<file path="src/rtl/pc_seq_ctrl.sv">
// Program-counter sequencer: next-PC selection, branch-target LUT and the
// idle/launch/run/done program-run FSM. Define REL_BRANCH_EN for PC-relative branch targets.
module pc_seq_ctrl #(
  parameter int unsigned      PC_W      = 12,
  parameter int unsigned      LUT_DEPTH = 32,
  parameter logic [PC_W-1:0]  BASE_ADDR = '0,
  parameter int unsigned      CNT_W     = 16,
  localparam int unsigned     IDX_W     = $clog2(LUT_DEPTH)
) (
  input  logic             clk,
  input  logic             reset,
  input  logic             go,
  input  logic [PC_W-1:0]  pc_cur,
  input  logic             branch_taken,
  input  logic [IDX_W-1:0] branch_idx,
  input  logic             halt,
  input  logic             lut_we,
  input  logic [IDX_W-1:0] lut_waddr,
  input  logic [PC_W-1:0]  lut_wdata,
  output logic [PC_W-1:0]  pc_next,
  output logic             start,
  output logic             done,
  output logic [CNT_W-1:0] cycle_count
);

  typedef enum logic [1:0] {
    ST_IDLE   = 2'd0,
    ST_LAUNCH = 2'd1,
    ST_RUN    = 2'd2,
    ST_DONE   = 2'd3
  } state_e;

  state_e            state_q, state_d;
  logic [CNT_W-1:0]  cnt_q, cnt_d;
  logic [PC_W-1:0]   lut_q [LUT_DEPTH];
  logic [PC_W-1:0]   lut_rd;
  logic [PC_W-1:0]   branch_tgt;
  logic [PC_W-1:0]   pc_inc;

  // State register
  always_ff @(posedge clk or posedge reset) begin
    if (reset) begin
      state_q <= ST_IDLE;
    end else begin
      state_q <= state_d;
    end
  end

  // Next-state logic; go only matters in IDLE and DONE
  always_comb begin
    state_d = state_q;
    case (state_q)
      ST_IDLE:   if (go) state_d = ST_LAUNCH;
      ST_LAUNCH: state_d = ST_RUN;
      ST_RUN:    if (halt) state_d = ST_DONE;
      ST_DONE:   if (go) state_d = ST_LAUNCH;
      default:   state_d = ST_IDLE;
    endcase
  end

  // Outputs and next-address selection; halt outranks a taken branch
  always_comb begin
    start   = 1'b0;
    done    = 1'b0;
    pc_next = pc_cur;
    case (state_q)
      ST_IDLE:   start = 1'b1;
      ST_LAUNCH: pc_next = BASE_ADDR;
      ST_RUN: begin
        if (halt) begin
          pc_next = pc_cur;
        end else if (branch_taken) begin
          pc_next = branch_tgt;
        end else begin
          pc_next = pc_inc;
        end
      end
      ST_DONE:   done = 1'b1;
      default:   start = 1'b1;
    endcase
  end

  // Branch-target LUT: write lands at the edge, so a same-cycle read sees the old entry
  always_ff @(posedge clk or posedge reset) begin
    if (reset) begin
      for (int i = 0; i < int'(LUT_DEPTH); i++) begin
        lut_q[i] <= '0;
      end
    end else if (lut_we) begin
      lut_q[lut_waddr] <= lut_wdata;
    end
  end

  assign lut_rd = lut_q[branch_idx];
  assign pc_inc = pc_cur + PC_W'(1);

`ifdef REL_BRANCH_EN
  assign branch_tgt = pc_cur + lut_rd;
`else
  assign branch_tgt = lut_rd;
`endif

  // RUN-cycle counter, cleared on launch and saturating at all-ones
  always_comb begin
    cnt_d = cnt_q;
    if (state_q == ST_LAUNCH) begin
      cnt_d = '0;
    end else if (state_q == ST_RUN && cnt_q != {CNT_W{1'b1}}) begin
      cnt_d = cnt_q + CNT_W'(1);
    end
  end

  always_ff @(posedge clk or posedge reset) begin
    if (reset) begin
      cnt_q <= '0;
    end else begin
      cnt_q <= cnt_d;
    end
  end

  assign cycle_count = cnt_q;

endmodule

</file>
<file path="config.mk">
export PLATFORM = ihp-sg13g2
export DESIGN_NAME = pc_seq_ctrl
export DESIGN_NICKNAME = d
export VERILOG_FILES = /design/src/rtl/pc_seq_ctrl.sv
export SDC_FILE = /design/constraint.sdc
export NUM_CORES = 1
export LEC_CHECK = 0
export ABC_AREA = 1
export BUFFER_PORTS_ARGS = -buffer_cell sg13g2_buf_2
export CAP_MARGIN = 20
export CORE_UTILIZATION = 50
export DETAILED_ROUTE_END_ITERATION = 8
export GPL_TIMING_DRIVEN = 0
export PLACE_DENSITY_LB_ADDON = 0.05
export SKIP_CTS_REPAIR_TIMING = 1
export SLEW_MARGIN = 10
export SYNTH_ARGS = -nofsm -noshare
export SYNTH_HDL_FRONTEND = slang
export SYNTH_SLANG_ARGS = --single-unit
export TNS_END_PERCENT = 20
</file>
<file path="constraint.sdc">
create_clock -name clk -period 16.6 [get_ports clk]
set_input_delay 4.15 -clock clk [delete_from_list [all_inputs] [get_ports clk]]
set_output_delay 4.15 -clock clk [all_outputs]
set_load 0.02 [all_outputs]
</file>
-- After elaboration in Yosys (flattened, before gate mapping)
Index checks and enable logic that the tools add are counted.
- add/sub/neg operators: 2
- order comparisons: 3
- equal/unequal tests: 6
- muxes and demuxes: 16
- bitwise operators: 2
- reductions and logical operators: 6
- operator list (operator ; number):
    $bwmux 384 ; 1
    $bmux 12 s5 ; 1
    $demux 12 s5 ; 1
    $mux 12 ; 5
    $mux 16 ; 2
    $pmux 12 s2 ; 1
    $add 16x1->16 const B ; 1
    $ne 16x16->1 const B ; 1
    $add 12x1->12 const B ; 1
    $ge 6x6->1 const B ; 2
    $not 5->6 ; 2
    $lt 6x1->1 const B ; 1
    $pmux 2 s3 ; 1
    $eq 2x2->1 const B ; 2
    $mux 2 ; 2
    $eq 2x1->1 const B ; 1
    $logic_and 1x1->1 ; 2
    $logic_not 2->1 ; 1
    $mux 1 ; 2
    $ne 2x1->1 const B ; 1
    $ne 2x2->1 const B ; 1
    $reduce_and 2->1 ; 1
    $reduce_bool 2->1 ; 1
    $reduce_or 2->1 ; 1
- register bits: 402
- bits of input ports: 40
- output and inout bits: 30
- logic and storage cells: 69

-- Depth between registers and ports, before layout
- depth in word-level cells: 7
- gate-level depth with buffers: 14
- gate-level depth less buffers: 12

-- Worst setup path before layout
No wires, ideal clock.
- kind: in2out
- from: input port branch_idx[0]
- to: output port pc_next[0]
- arrival: 5.305 ns
- data required time: 12.450 ns
- path slack: 7.145 ns
- cell stages on the path: 12
- path buffers: 4
- cells stage by stage: buf_1 inv_1 buf_1 buf_1 buf_1 nand3_1 nand3_1 nand3_1 nand3_1 a21oi_1 o21ai_1 o21ai_1
- cells in the longest elaborated chain, start to end: 7
- RTL lines (element ; RTL line ; RTL):
    start, declared ; 15 ; input logic [IDX_W-1:0] branch_idx,
    $not 5->6 (implied by the code) ; 94 ; assign lut_rd = lut_q[branch_idx];
    $bmux 12 s5 ; 94 ;
    $mux 12 (implied by the code) (2 in a row) ; 94 ;
    $mux 12 ; 72 ; end else if (branch_taken) begin
    $mux 12 ; 70 ; if (halt) begin
    $pmux 12 s2 ; 66 ; case (state_q)
    end, declared ; 20 ; output logic [PC_W-1:0] pc_next,
Every way passes these cells. The select of a mux whose other input is x is not followed.

-- Worst setup path in the final report
- from: input port branch_idx[0]
- to: output port pc_next[1]
The elaborated chain is that of the path after synthesis.

==> impl_metrics.env <==
export IMPL_mappedNetlistArea_um2=36200
export IMPL_synth_largest_area_cell="dfrbpq_1"
export IMPL_grt_pass1_vias=19528
export IMPL_dieArea_um2=92600
export IMPL_post_route_min_period_ns=11.29
export IMPL_ys_seq_elements=402
export IMPL_clock_fmax_mhz=88.6
export IMPL_drc_errors=0
export IMPL_die_x_um=304
export IMPL_avgSynthCellArea_um2=15.0
export IMPL_multi_input_area_um2=13900
export IMPL_min_period_over_period_pct=68.0
export IMPL_cp_required_ns=12.45
export IMPL_cts_clk_slew_worst_paths_ns=0.03
export IMPL_rr_startpoint="cycle_count[0]$_DFFE_PP0P_"
export IMPL_netlist_top_cells_area="dfrbpq_1 54%, o21ai_1 13%, nand2_1 10%"
export IMPL_synth_xor_area_share_pct=0
export IMPL_ys_seq_area_share_pct=54.3
export IMPL_path_buf_inv=9
export IMPL_finalHoldViolations=0
export IMPL_metal4WireLength_um=17200
export IMPL_first_pass_iters=5
export IMPL_min_delay_start="lut_q[356]$_DFFE_PP0P_"
export IMPL_cts_root_buffer="buf_8"
export IMPL_die_height_um=304
export IMPL_cts_tree="built"
export IMPL_critPathMaxFanout=8
export IMPL_cp_start_kind="input pin"
export IMPL_cp_cell_sequence="buf_1 -> inv_1 -> buf_1 -> buf_1 -> buf_1 -> buf_1 -> buf_1 -> buf_1 -> nand3_1 -> nand3_1 -> a21oi_1 -> nor3_1 -> nor3_1 -> o21ai_1 -> buf_2"
export IMPL_diodes=0
export IMPL_grt_pass1_wl_um=173000
export IMPL_ys_flop_type="dfrbpq_1"
export IMPL_initialDrtViolationCount=2253
export IMPL_synth_cells=2411
export IMPL_cts_htree_levels=3
export IMPL_vdd_ir_drop_max_v=0.00150
export IMPL_critical_path_arrival_ns=7.14
export IMPL_drv_cap=0
export IMPL_ant_nets=0
export IMPL_cts_made_buffers=60
export IMPL_cts_sinks=402
export IMPL_metal3_length_um=56300
export IMPL_crit_start="branch_idx[0]"
export IMPL_area_delta_synth_final_pct=14.4
export IMPL_drt_total_wl_um=126000
export IMPL_gp_congestion=0.541
export IMPL_crit_path_frequent_cell="buf_1"
export IMPL_ys_warn_count=1
export IMPL_n_fill_cell=3924
export IMPL_max_stage_delay_ns=0.40
export IMPL_synth_mux_area_share_pct=0.300
export IMPL_final_common_cell="o21ai_1"
export IMPL_seq_area_um2=19700
export IMPL_powerDensity_nw_per_um2=68.1
export IMPL_hold_path_class="reg -> reg"
export IMPL_synthSimpleGateAreaFrac_pct=18.7
export IMPL_dp_final_hpwl_um=97900
export IMPL_syn_nets=2451
export IMPL_setup_worst_path_class="in -> out"
export IMPL_drive_gt1_share_pct=5.79
export IMPL_initial_core_util_pct=51.0
export IMPL_synth_compound_area_share_pct=19.2
export IMPL_cp_slowest_cell="buf_1"
export IMPL_relSlewSlack_pct=69.6
export IMPL_worst_slew_pin_slew_ns=0.762
export IMPL_grt_setup_unrepaired="false"
export IMPL_grt_ovfl_total=0
export IMPL_setup_tns_ns=0
export IMPL_fp_row_count=70
export IMPL_fin_nets=2832
export IMPL_outcome="finished, final reports clean"
export IMPL_drv_slew=0
export IMPL_vias_per_cell=7.40
export IMPL_synthDistinctLibCells=28
export IMPL_yosysTopAreaCellShare_pct=54.3
export IMPL_end_kind="primary output"
export IMPL_finalSetupViolCount=0
export IMPL_n_tap_cell=0
export IMPL_portBuffers=60
export IMPL_grt_max_degree=9
export IMPL_pin_count=70
export IMPL_cellLeakagePower_nw=2080
export IMPL_final_cell_mix="533 x o21ai_1, 514 x nand2_1, 487 x buf_1"
export IMPL_synth_comb_area_leader="compound AO/OA/AOI/OAI gates"
export IMPL_critical_path_top_delay_family="buffers and inverters"
export IMPL_p_total_w=0.00282
export IMPL_num_vias=20704
export IMPL_clockBufferDepth=3
export IMPL_wire_per_inst_um=45.2
export IMPL_wl_metal2_um=50100
export IMPL_drv_fanout=0
export IMPL_grt_usage_pct=17.4
export IMPL_antenna_found_initial=0
export IMPL_finalClockSkew_ns=0.00274
export IMPL_core_um2=71100
export IMPL_clock_latency_ns=0.35
## sequential cells by signal, summed over array words and instances, names as in the netlist
signal       cells
lut_q          384
state_q          2
cycle_count     16
## report_power, final
part / total, W / internal (W) / switching (W)
Clock: 0.000834 / 0.000535 / 0.000298
Sequential: 0.00162 / 0.00154 / 0.0000726
Combinational: 0.000372 / 0.000127 / 0.000244
Total: 0.00282 / 0.00221 / 0.000615
## cells by family (layout without fill, tap and decap cells)
kind of cell	after synthesis	count (layout)
flip-flops	402	402
AND/OR/NAND/NOR	847	847
AO/OA/AOI/OAI	753	753
multiplexers	6	6
buffers and inverters	403	788
## cell type report
class,count,share of cell area [%]
Clock buffer,66,6.75
Multi-Input combinational cell,1606,33.4
Buffer,235,4.29
Sequential cell,402,47.5
Inverter,168,2.22
Timing Repair Buffer,319,5.85
## per-stage QoR
| stage | cells | hold WS (ns) | util (%) | cell area [um2] | worst slack (ns) |
|---|---|---|---|---|---|
| 2_1_floorplan | 2411 | 0.266 | - | 36200 | 5.48 |
| 3_3_place_gp | 2471 | 0.277 | 51.7 | 36800 | 2.44 |
| 3_5_place_dp | 2730 | 0.280 | 54.4 | 38700 | 5.39 |
| 4_1_cts | 2796 | 0.289 | 58.3 | 41500 | 5.38 |
| 5_1_grt | 2796 | 0.300 | 58.3 | 41500 | 5.22 |
| 6_report | 2796 | 0.285 | 58.3 | 41500 | 5.31 |
## synthesized netlist by cell type, types with 16 or more instances
master    count
a21o_1       26
a21oi_1     174
a22oi_1      16
buf_1       228
dfrbpq_1    402
inv_1       166
nand2_1     514
nand2_2      23
nand2b_1     49
nand3_1     172
nor2_1       40
nor3_1       31
o21ai_1     533
## worst reg2reg max path, delay by kind of cell, from the launching register on
| family | cells | stage delay [ns] |
|---|---|---|
| flops | 1 | 0.22 |
| buf+inv | 4 | 0.50 |
| simple gates | 11 | 1.21 |
## worst paths after layout
path	cells after the start	endpoint	slack, ns
setup reg to reg	15	cycle_count[4]$_DFFE_PP0P_	14.55
hold / removal	2	lut_q[356]$_DFFE_PP0P_	0.29
min in group asynchronous	4	lut_q[234]$_DFFE_PP0P_	4.50
setup / recovery	15	pc_next[1]	5.31
hold reg to reg	2	lut_q[356]$_DFFE_PP0P_	0.29
max in group asynchronous	7	lut_q[347]$_DFFE_PP0P_	11.22
## per-layer routing
layer	global-route usage [%]	up-vias	part of all wire, %
Metal5	0.630	-	2.2
Metal1	-	9096	-
Metal2	37.5	9749	40
Metal4	4.38	221	14
Metal3	28.3	1638	45
No activity file was read; power rests on OpenSTA's default activity.
